==> config.mk <==
export PLATFORM = ihp-sg13g2
export DESIGN_NAME = pixel_downloader
export DESIGN_NICKNAME = d
export VERILOG_FILES = /design/src/rtl/pixel_downloader.sv
export SDC_FILE = /design/constraint.sdc
export NUM_CORES = 1
export LEC_CHECK = 0
export BUFFER_PORTS_ARGS = -buffer_cell sg13g2_buf_1
export CORE_MARGIN = 20
export CORE_UTILIZATION = 61
export DETAILED_ROUTE_END_ITERATION = 7
export GPL_TIMING_DRIVEN = 0
export PLACE_DENSITY = 0.85
export SLEW_MARGIN = 10
export SYNTH_ARGS = -nofsm -noshare
export SYNTH_HDL_FRONTEND = slang
export SYNTH_SLANG_ARGS = --single-unit
==> constraint.sdc <==
create_clock -name clk -period 6.5 [get_ports clk]
set_clock_uncertainty 0.1 [all_clocks]
set_input_delay 0.975 -clock clk [delete_from_list [all_inputs] [get_ports clk]]
set_output_delay 0.975 -clock clk [all_outputs]
set_load 0.1 [all_outputs]
==> src/rtl/pixel_downloader.sv <==
// pixel_downloader: write-direction pixel DMA.
// Pops 32-bit words from a non-showahead pixel FIFO, packs them into 256-bit
// beats (optionally expanding 3-byte pixels to 4 bytes) and writes them to
// memory over an Avalon-MM write-only master.
// Optional feature macro: WRITE_RESP_CHECK_EN (write-response check with timeout).
//
// state       | meaning
// ------------+-----------------------------------------------------------
// S_IDLE      | waiting for enable and enough FIFO fill to start a beat
// S_COLLECT   | popping N words from the FIFO into the slot registers
// S_WRITE     | holding the beat on the bus until the slave accepts it
// S_WAIT_RESP | waiting for the write response (WRITE_RESP_CHECK_EN only)
module pixel_downloader #(
    parameter int unsigned RESP_TIMEOUT = 255
) (
    input  logic         clk,
    input  logic         rst_n,
    output logic [32:0]  avl_mm_addr,
    output logic         avl_mm_write,
    output logic [255:0] avl_mm_writedata,
    output logic [31:0]  avl_mm_byteenable,
    input  logic         avl_mm_waitrequest,
    input  logic         avl_mm_writeresponsevalid,
    input  logic [1:0]   avl_mm_response,
    output logic         pix_fifo_read,
    input  logic [31:0]  pix_fifo_data,
    input  logic         pix_fifo_empty,
    input  logic [9:0]   pix_fifo_usedw,
    input  logic         enable,
    input  logic         word_mode,
    input  logic [31:0]  base_address,
    input  logic [31:0]  total_size,
    input  logic [9:0]   pix_fifo_threshold,
    input  logic         transform_data,
    output logic         write_error_w,
    output logic         frame_done,
    output logic         active
);

    typedef enum logic [1:0] {
        S_IDLE      = 2'd0,
        S_COLLECT   = 2'd1,
        S_WRITE     = 2'd2,
        S_WAIT_RESP = 2'd3
    } state_t;

    state_t      state_q;
    logic        enable_q;
    logic        err_q;
    logic        xform_q;
    logic        wmode_q;
    logic        frame_done_q;
    logic        rd_pend_q;
    logic [3:0]  issued_q;
    logic [3:0]  captured_q;
    logic [31:0] base_q;
    logic [31:0] cur_q;
    logic [31:0] slot_q [8];

`ifdef WRITE_RESP_CHECK_EN
    logic        wr_err_q;
    logic [15:0] tmo_q;
`endif

    logic [3:0]   n_start_d;
    logic [3:0]   n_beat_d;
    logic [31:0]  next_addr_d;
    logic [31:0]  wrap_addr_d;
    logic         enable_rise;
    logic         start_beat;
    logic         rd_d;
    logic [191:0] pix_vec;
    logic [255:0] wdata_d;

    // Beat size for a beat about to start (live input) and the beat in flight (latched).
    assign n_start_d   = transform_data ? 4'd6 : 4'd8;
    assign n_beat_d    = xform_q ? 4'd6 : 4'd8;
    assign next_addr_d = cur_q + (wmode_q ? 32'd1 : 32'd32);
    assign wrap_addr_d = base_q + total_size;
    assign enable_rise = enable & ~enable_q;
    assign start_beat  = (state_q == S_IDLE) & enable & ~err_q
                       & (pix_fifo_usedw >= pix_fifo_threshold)
                       & (pix_fifo_usedw >= {6'd0, n_start_d});
    assign rd_d        = (state_q == S_COLLECT) & (issued_q < n_beat_d) & ~pix_fifo_empty;

    assign pix_fifo_read     = rd_d;
    assign avl_mm_write      = (state_q == S_WRITE);
    assign avl_mm_addr       = {1'b0, cur_q};
    assign avl_mm_writedata  = wdata_d;
    assign avl_mm_byteenable = '1;
    assign frame_done        = frame_done_q;
    assign active            = (state_q != S_IDLE);

`ifdef WRITE_RESP_CHECK_EN
    assign write_error_w = wr_err_q;
`else
    logic unused_resp;
    assign write_error_w = 1'b0;
    assign unused_resp   = ^{avl_mm_writeresponsevalid, avl_mm_response, RESP_TIMEOUT[0]};
`endif

    // Beat packing: straight word copy, or 24-bit pixels spread into 32-bit lanes with a zero top byte.
    always_comb begin
        pix_vec = {slot_q[5], slot_q[4], slot_q[3], slot_q[2], slot_q[1], slot_q[0]};
        wdata_d = '0;
        if (xform_q) begin
            for (int p = 0; p < 8; p++) begin
                wdata_d[32*p +: 24] = pix_vec[24*p +: 24];
            end
        end else begin
            for (int k = 0; k < 8; k++) begin
                wdata_d[32*k +: 32] = slot_q[k];
            end
        end
    end

    // Main FSM: collection, bus hold, address advance/wrap, error latch and enable-edge reload.
    always_ff @(posedge clk or negedge rst_n) begin
        if (!rst_n) begin
            state_q      <= S_IDLE;
            enable_q     <= 1'b0;
            err_q        <= 1'b0;
            xform_q      <= 1'b0;
            wmode_q      <= 1'b0;
            frame_done_q <= 1'b0;
            rd_pend_q    <= 1'b0;
            issued_q     <= '0;
            captured_q   <= '0;
            base_q       <= '0;
            cur_q        <= '0;
            for (int i = 0; i < 8; i++) begin
                slot_q[i] <= '0;
            end
`ifdef WRITE_RESP_CHECK_EN
            wr_err_q     <= 1'b0;
            tmo_q        <= '0;
`endif
        end else begin
            enable_q     <= enable;
            frame_done_q <= 1'b0;
            rd_pend_q    <= rd_d;
`ifdef WRITE_RESP_CHECK_EN
            wr_err_q     <= 1'b0;
`endif
            if (!enable) begin
                err_q <= 1'b0;
            end
            if (rd_d) begin
                issued_q <= issued_q + 4'd1;
            end
            // FIFO is non-showahead: data for a pop is on the bus one cycle later.
            if (rd_pend_q) begin
                slot_q[captured_q[2:0]] <= pix_fifo_data;
                captured_q              <= captured_q + 4'd1;
            end

            case (state_q)
                S_IDLE: begin
                    if (start_beat) begin
                        state_q    <= S_COLLECT;
                        xform_q    <= transform_data;
                        wmode_q    <= word_mode;
                        issued_q   <= '0;
                        captured_q <= '0;
                    end
                end
                S_COLLECT: begin
                    if (captured_q == n_beat_d) begin
                        state_q <= S_WRITE;
                    end
                end
                S_WRITE: begin
                    if (!avl_mm_waitrequest) begin
                        if (next_addr_d == wrap_addr_d) begin
                            cur_q        <= base_q;
                            frame_done_q <= 1'b1;
                        end else begin
                            cur_q <= next_addr_d;
                        end
`ifdef WRITE_RESP_CHECK_EN
                        tmo_q   <= 16'(RESP_TIMEOUT - 1);
                        state_q <= S_WAIT_RESP;
`else
                        state_q <= S_IDLE;
`endif
                    end
                end
`ifdef WRITE_RESP_CHECK_EN
                S_WAIT_RESP: begin
                    if (avl_mm_writeresponsevalid) begin
                        if (avl_mm_response != 2'b00) begin
                            wr_err_q <= 1'b1;
                            err_q    <= 1'b1;
                        end
                        state_q <= S_IDLE;
                    end else if (tmo_q == '0) begin
                        wr_err_q <= 1'b1;
                        err_q    <= 1'b1;
                        state_q  <= S_IDLE;
                    end else begin
                        tmo_q <= tmo_q - 16'd1;
                    end
                end
`endif
                default: state_q <= S_IDLE;
            endcase

            // A fresh enable edge restarts the frame and takes priority over an accept's advance.
            if (enable_rise) begin
                base_q <= base_address;
                cur_q  <= base_address;
            end
        end
    end

endmodule
==> results of run 1 <==
==> registers in the layout (all words and copies together) (netlist names) <==
register / cells
avl_mm_writedata: 24
base_q: 32
captured_q: 4
cur_q: 32
enable_q: 1
frame_done: 1
issued_q: 4
pix_vec: 168
rd_pend_q: 1
slot_q: 64
state_q: 2
wmode_q: 1
xform_q: 1
==> metal layers <==
layer	vias to the layer above	track usage (%)	share of wire, %
Metal1	8031	-	-
Metal2	8785	42.27	51
Metal3	1016	23.71	42
Metal4	13	0.9612	7.4
Metal5	-	0	0.13
==> where the power goes <==
part           total (mW)  internal, mW  switching, mW
Clock                1.82          1.17          0.646
Combinational        6.80          1.68           5.12
Sequential           4.42          3.97          0.450
==> path summary, 6_finish.rpt <==
check                                    to  slack (ps)  cells after the start
worst max-delay path              cur_q[10]        2760                     21
worst min-delay path            issued_q[3]         200                      2
worst max register to register    cur_q[10]        3170                     20
worst min register to register  issued_q[3]         200                      2
max in group asynchronous       pix_vec[80]        4150                      7
min in group asynchronous         base_q[1]        1120                      3
==> placed cells by master, fill, tap and decap left out, types with 3 or more instances in the layout <==
master and instances:
nor4_1 14, a21o_1 11, nor2_1 88, buf_8 21, nand2b_1 22, nor4_2 5, nand3b_1 5, and2_1 28
or4_1 10, buf_16 51, nor3_1 20, nand4_1 52, inv_1 39, and4_1 10, nand3_1 47, nor2b_1 73
or3_1 10, nor3_2 3, a22oi_1 42, and3_1 6, buf_2 29, xnor2_1 77, dfrbpq_1 335, buf_1 741
a221oi_1 16, xor2_1 40, nand2_1 63, buf_4 18, or2_1 26, o21ai_1 90, a21oi_1 35, mux2_1 457
tiehi 32
==> cell families (layout without fill, tap and decap cells) <==
| kind of cell | Yosys count | after routing |
|---|---|---|
| buf+inv | 334 | 899 |
| other cells | 2 | 34 |
| mux | 458 | 458 |
| simple gates | 486 | 486 |
| compound gates | 198 | 198 |
| xor+xnor | 117 | 117 |
| flops | 335 | 335 |
==> layout make-up <==
| cell class | instances | area, um2 | share of cell area (%) |
|---|---|---|---|
| Sequential cell | 335 | 16410 | 38.94 |
| Tie cell | 34 | 246.8 | 0.5855 |
| Clock buffer | 57 | 2390 | 5.670 |
| Buffer | 296 | 2642 | 6.268 |
| Inverter | 38 | 206.8 | 0.4908 |
| Multi-Input combinational cell | 1259 | 16570 | 39.30 |
| Clock inverter | 1 | 5.443 | 0.01291 |
| Timing Repair Buffer | 507 | 3680 | 8.730 |
==> metrics by stage <==
stage | setup slack (ps) | TNS, ps
detailed placement | 2543 | 0
global placement | -2681 | -821450
finish | 2762 | 0
CTS | 2864 | 0
floorplan | 3073 | 0
global route | 2646 | 0
==> worst max-delay path, delay by kind of cell <==
kind	cells	cell delay (ps)
AO/OA/AOI/OAI	6	740
XOR/XNOR	1	220
buffers and inverters	10	1390
AND/OR/NAND/NOR	4	490
==> results.cfg, run 1 <==
[outcome]
status = finished, final reports clean

[critical_path]
critPathMaxFanout = 8
cp_slowest_cell = xor2_1
crit_arrival_ps = 3840
cpPeakStageDelay_ps = 220
crit_type = in -> reg
path_cells = buf_1 > a22oi_1 > buf_2 > o21ai_1 > buf_4 > a21o_2 > a221oi_1 > buf_4 > or3_1 > buf_8 > a21oi_1 > nor4_1 > or4_1 > buf_4 > xor2_1 > buf_8 > buf_1 > buf_4 > buf_1 > o21ai_1 > nand3_1
cp_common_cell = buf_4
r2r_start = wmode_q
required_ps = 6600
critPathLaunch = total_size[1]
crit_path_start_kind = input pin
cp-end-kind = register

[timing]
fmax_mhz = 267.5
grt_setup_unrepaired = false
worst_pin_slew_ps = 495.3
drv_fanout = 0
setup_viol = 0
slew_headroom_pct = 80.25
slew_violations = 0
fin_crit_sh_pct = 57.50
hold_viol_final = 0
holdWs_ps = 203.0
min_period_ps = 3738

[synth]
synth_comb_area_leader = multiplexers
synth_mux_area_share_pct = 23.19
synth_cell_types = 40
synth-simple-area-share_pct = 12.65
synth_top_cell_by_area = dfrbpq_1
synth-xor-area-share_pct = 4.739
netlist_top_cells_area = dfrbpq_1, mux2_1, buf_1
synth.top_cell.area_share_pct = 45.79
synth.most_common_cell = mux2_1
synth_seq_area_share_pct = 45.79
syn_area_per_cell_um2 = 18.57
synth_seq_cells = 335
synthCells = 1930
synth_common_cells = mux2_1, dfrbpq_1, buf_1
synthesis.area_um2 = 35840
synthFlopType = dfrbpq_1
ys_warn_count = 1
synth_compound_area_share_pct = 5.635

[cells_and_area]
drive_gt1_share_pct = 5.382
syn2layout_area_growth_pct = 17.60
antenna_cells = 0
fillers = 2329
fin_cells = 2527
post-route-util_pct = 73.16
final_area_um2 = 42150
fin_nets = 2648

[floorplanning]
die_x_um = 282.4
n_tap_cell = 0
num_rows = 63
initial_core_util_pct = 62.21
io_pins = 452
dieArea_um2 = 79740
core_area_um2 = 57610
die_h_um = 282.4

[clock_tree]
clk_root_buffer_cell = buf_8
clkTransAtPathRegs_ps = 30
post-cts-setup-buffers = 0
clock_sinks = 335
cts_tree = built
cts_made_buffers = 51
clockBufferDepth = 3
holdBufCountCts = 0
h-tree-depth = 3
clk_latency_ps = 330
cts_resized = 0

[placement]
gp_congestion = 0.5975
dp_cells = 2469
hpwl_um = 80400
placed_area_um2 = 39750
port_buffers = 366

[global_route]
grt_pass1_wl_um = 146200
track_usage_pct = 16.21
grt_max_degree = 9
antenna_found_initial = 0
grt_pass1_vias = 17163
overflow = 0

[drt]
drt_pass1_iterations = 5
wl_per_cell_um = 40.49
route.detailed.drc = 0
routed_wirelength_um = 102300
ant_nets = 0
drt-initial-drc-count = 1495
wl_metal4_um = 7538
drt-metal2-wl_um = 52080
viasPerCell = 7.062
via_count = 17845
metal3_length_um = 42570

[power_and_ir_drop]
p_per_area_nw_per_um2 = 309.2
leakage_nw = 1306
p_total_mw = 13.03
ir_worst_vdd_uv = 9216

[min_path]
worstHoldStart = issued_q[3]
worstHoldPathType = reg -> reg

[run]
drv_cap = 0
(Power assumes the default switching activity.)
==> run 2: changes to the inputs <==
--- a/config.mk
+++ b/config.mk
@@ -7,10 +7,10 @@
 export LEC_CHECK = 0
 export BUFFER_PORTS_ARGS = -buffer_cell sg13g2_buf_1
 export CORE_MARGIN = 20
-export CORE_UTILIZATION = 61
+export CORE_UTILIZATION = 56
 export DETAILED_ROUTE_END_ITERATION = 7
 export GPL_TIMING_DRIVEN = 0
-export PLACE_DENSITY = 0.85
+export PLACE_DENSITY = 0.78
 export SLEW_MARGIN = 10
 export SYNTH_ARGS = -nofsm -noshare
 export SYNTH_HDL_FRONTEND = slang
==> constraint.sdc (replaced) <==
create_clock -name clk -period 3.7 [get_ports clk]
set_clock_uncertainty 0.1 [all_clocks]
set_input_delay 0.555 -clock clk [delete_from_list [all_inputs] [get_ports clk]]
set_output_delay 0.555 -clock clk [all_outputs]
set_load 0.1 [all_outputs]
==> results.cfg, run 2 (same netlist as run 1, synthesis figures left out) <==
[outcome]
status = finished, final reports clean

[floorplanning]
num_rows = 66
dieArea_um2 = 85840
core_area_um2 = 62990
die_x_um = 293.0
n_tap_cell = 0
initial_core_util_pct = 56.90
io_pins = 452
die_h_um = 293.0

[timing]
hold_viol_final = 0
fin_crit_sh_pct = 90.19
min_period_ps = 3337
slew_violations = 0
finalSetupTns_ps = 0
fmax_mhz = 299.7
setup_viol = 0
grt_setup_unrepaired = false
slew_headroom_pct = 79.73
drv_fanout = 0
holdWs_ps = 213.1
worst_pin_slew_ps = 508.3
setup_ws_ps = 363.2

[drt]
viasPerCell = 6.802
via_count = 17174
route.detailed.drc = 0
routed_wirelength_um = 101800
ant_nets = 0
drt-initial-drc-count = 1476
wl_metal4_um = 6359
drt_pass1_iterations = 5
metal3_length_um = 43720
drt-metal2-wl_um = 51520
wl_per_cell_um = 40.32
topRoutingLayerUsed = Metal5

[clock_tree]
holdBufCountCts = 0
cts_resized = 0
clk_latency_ps = 330
post-cts-setup-buffers = 0
h-tree-depth = 3
clkTransAtPathRegs_ps = 30
clk_root_buffer_cell = buf_8
clock_sinks = 335
cts_made_buffers = 51
cts_tree = built
clockBufferDepth = 3

[critical_path]
crit_arrival_ps = 3430
critPathMaxFanout = 8
crit_path_start_kind = register
path_delay_family = buffers and inverters
path_cells = buf_2 > buf_1 > nor2b_1 > a22oi_1 > buf_4 > buf_4 > buf_1 > nor2_1 > xnor2_1 > xor2_1 > xnor2_1 > or4_1 > or4_1 > nor4_2 > nand4_1 > buf_4 > buf_16 > buf_1 > o21ai_1 > nand3_1
crit_buf_inv = 8
crit_type = reg -> reg
cp-end-kind = register
required_ps = 3800
cp_slowest_cell = or4_1
cpPeakStageDelay_ps = 250

[power_and_ir_drop]
leakage_nw = 1612
p_switching_mw = 10.80
p_int_mw = 11.97
ir_worst_vdd_uv = 11970
p_per_area_nw_per_um2 = 540.6
sequentialPowerShare_pct = 33.9
combPwrFrac_pct = 52.1
pwr-share-clk_pct = 13.9
switching_share_pct = 47.43

[cells_and_area]
post-route-util_pct = 66.89
drive_gt1_share_pct = 5.386
largest_reg_flops = 168
antenna_cells = 0
fin_nets = 2646
most-common-layout-cells = buf_1, mux2_1, dfrbpq_1
syn2layout_area_growth_pct = 17.56
fin_cells = 2525
final_common_cell = buf_1

[run]
drv_cap = 0

[global_route]
antenna_found_initial = 0
overflow = 0
grt_pass1_wl_um = 143400
track_usage_pct = 15.02
grt_pass1_vias = 17078
grt_max_degree = 9

[placement]
gp_congestion = 0.5564
port_buffers = 366
pre_cts_ws_ps = 214.0
hpwl_um = 82350
dp_cells = 2467

[min_path]
worstHoldPathType = reg -> reg
-- run 2: metal layers --
metal,track usage (%),vias to the layer above
Metal5,0,-
Metal1,-,8016
Metal4,1.502,19
Metal2,37.37,8394
Metal3,22.87,745
-- run 2: worst paths after layout --
| check | startpoint | end | slack, ps | depth (start not counted) |
|---|---|---|---|---|
| worst max-delay path | wmode_q | cur_q[10] | 360 | 20 |
| worst min-delay path | slot_q[59] | slot_q[59] | 210 | 1 |
| worst max register to register | wmode_q | cur_q[10] | 360 | 20 |
| worst min register to register | slot_q[59] | slot_q[59] | 210 | 1 |
| max in group asynchronous | rst_n | pix_vec[79] | 1770 | 6 |
| min in group asynchronous | rst_n | base_q[1] | 620 | 2 |
-- run 2: through the flow --
stage / total power [mW] / instance area [um2]
3_5_place_dp: 19.50 / 39740
6_report: 22.78 / 42130
5_1_grt: 23.34 / 42130
4_1_cts: 22.68 / 42130
2_1_floorplan: 17.00 / 36070
3_3_place_gp: 19.32 / 38730
-- run 2: worst reg2reg max path: stages, from the launching register on --
cell	delay [ps]
dfrbpq_1	170
buf_2	80
buf_1	180
nor2b_1	70
a22oi_1	120
buf_4	170
buf_4	130
buf_1	210
nor2_1	100
xnor2_1	150
xor2_1	130
xnor2_1	140
or4_1	250
or4_1	190
nor4_2	170
nand4_1	150
buf_4	160
buf_16	100
buf_1	170
o21ai_1	180
nand3_1	110
-- run 2: layout make-up --
cell class | count | area [um2]
Fill cell | 2907 | 20860
Inverter | 38 | 206.8
Clock buffer | 57 | 2390
Tie cell | 34 | 246.8
Multi-Input combinational cell | 1259 | 16570
Sequential cell | 335 | 16410
Clock inverter | 1 | 5.443
Timing Repair Buffer | 505 | 3665
Buffer | 296 | 2642
-- run 2: power by group through the flow --
stage                     logic (mW)  clock network (mW)  registers, mW
after floorplan                 9.40                   0           7.60
after global placement          11.5                   0           7.82
after detailed placement        11.8                   0           7.73
after CTS                       11.8                3.15           7.70
after global routing            12.2                3.28           7.81
final                           11.9                3.18           7.73
==> run 3: changes to the inputs <==
--- a/config.mk
+++ b/config.mk
@@ -10,6 +10,7 @@
 export CORE_UTILIZATION = 56
 export DETAILED_ROUTE_END_ITERATION = 7
 export GPL_TIMING_DRIVEN = 0
+export MAX_ROUTING_LAYER = Metal4
 export PLACE_DENSITY = 0.78
 export SLEW_MARGIN = 10
 export SYNTH_ARGS = -nofsm -noshare
==> results.cfg, run 3 (same netlist as run 1, synthesis figures left out) <==
[outcome]
status = finished, final reports clean

[floorplanning]
die_h_um = 293.0
die_x_um = 293.0
core_area_um2 = 62990
initial_core_util_pct = 56.90
num_rows = 66
dieArea_um2 = 85840
n_tap_cell = 0
io_pins = 452

[critical_path]
rrSetupSlack_ps = 400
crit_type = reg -> reg
r2r_start = wmode_q
critPathLaunch = wmode_q
cp-end-kind = register
reg2reg_to = cur_q[17]
crit_arrival_ps = 3400
reg2reg_depth = 20
required_ps = 3810
crit_path_start_kind = register
critPathMaxFanout = 8

[power_and_ir_drop]
combPwrFrac_pct = 52.1
p_int_mw = 11.97
p_per_area_nw_per_um2 = 540.7
ir_worst_vdd_uv = 11980
p_total_mw = 22.78
sequentialPowerShare_pct = 33.9
pwr-share-clk_pct = 13.9
leakage_nw = 1612
switching_share_pct = 47.44
p_switching_mw = 10.81

[clock_tree]
clk_root_buffer_cell = buf_8
cts_resized = 0
clk_latency_ps = 330
clockBufferDepth = 3
clkTransAtPathRegs_ps = 30
h-tree-depth = 3
holdBufCountCts = 0
cts_made_buffers = 51
post-cts-setup-buffers = 0
clock_sinks = 335
cts_tree = built

[cells_and_area]
drive_gt1_share_pct = 5.386
largest_reg_flops = 168
final_area_um2 = 42130
antenna_cells = 0
post-route-util_pct = 66.89
fin_nets = 2646
fin_cells = 2525
fillers = 2907
syn2layout_area_growth_pct = 17.56
most-common-layout-cells = buf_1, mux2_1, dfrbpq_1
final_common_cell = buf_1

[min_path]
hold_depth = 1
worstHoldStart = slot_q[59]
worstHoldPathType = reg -> reg
hold_end = slot_q[59]

[timing]
fmax_mhz = 303.3
slew_headroom_pct = 79.99
setup_viol = 0
hold_viol_final = 0
finalSetupTns_ps = 0
holdWs_ps = 213.3
fin_crit_sh_pct = 89.12
min_period_ps = 3297
worst_pin_slew_ps = 501.7
drv_fanout = 0
setup_ws_ps = 402.6
grt_setup_unrepaired = false
slew_violations = 0

[drt]
routed_wirelength_um = 101800
wl_per_cell_um = 40.30
route.detailed.drc = 0
drt-initial-drc-count = 1452
metal3_length_um = 43870
wl_metal4_um = 6741
drt_pass1_iterations = 7
viasPerCell = 6.801
topRoutingLayerUsed = Metal4
via_count = 17173
drt-metal2-wl_um = 51140
ant_nets = 0

[placement]
pre_cts_ws_ps = 214.0
port_buffers = 366
gp_congestion = 0.6934
placed_area_um2 = 39740
dp_cells = 2467
hpwl_um = 82350

[global_route]
grt_pass1_vias = 17148
grt_max_degree = 9
overflow = 0
grt_pass1_wl_um = 143800
antenna_found_initial = 0
track_usage_pct = 20.79

[run]
drv_cap = 0
==> run 3: layout make-up <==
type	instances	area, um2	area share (%)
repair buffers	505	3665	8.699
plain buffers	296	2642	6.270
inverters	38	206.8	0.4909
clock inverters	1	5.443	0.01292
flip-flops and latches	335	16410	38.95
multi-input cells	1259	16570	39.32
tie cells	34	246.8	0.5857
clock buffers	57	2390	5.672
==> run 3: worst max-delay path by stage <==
stage,end,slack (ps),cells past startpoint
global placement,slot_q[59],-5070,1
finish,cur_q[17],400,20
CTS,cur_q[3],430,20
detailed placement,cur_q[24],210,21
global route,cur_q[3],230,20
floorplan,cur_q[25],920,17
==> run 3: metal layers <==
metal   vias up  GRT usage (%)
Metal1     8014              -
Metal2     8350          37.53
Metal3      809          22.82
Metal4        0          1.467
Metal5        -              -
==> run 3: power by group through the flow <==
| stage | registers, mW | clock network, mW | logic [mW] |
|---|---|---|---|
| 2_1_floorplan | 7.60 | 0 | 9.40 |
| 3_3_place_gp | 7.82 | 0 | 11.5 |
| 3_5_place_dp | 7.73 | 0 | 11.8 |
| 4_1_cts | 7.70 | 3.15 | 11.8 |
| 5_1_grt | 7.81 | 3.28 | 12.2 |
| 6_report | 7.73 | 3.18 | 11.9 |
==> run 3: critical path, stage by stage, from the launching register on <==
cell and delay [ps]:
dfrbpq_1 170, buf_2 80, buf_1 180, nor2b_1 70, a22oi_1 120, buf_4 170
buf_4 130, buf_1 200, nor2_1 100, xnor2_1 140, xor2_1 130, xnor2_1 140
or4_1 240, or4_1 180, nor4_2 170, and4_1 210, buf_8 100, buf_8 80
buf_1 210, nand4_1 180, nand3_1 80
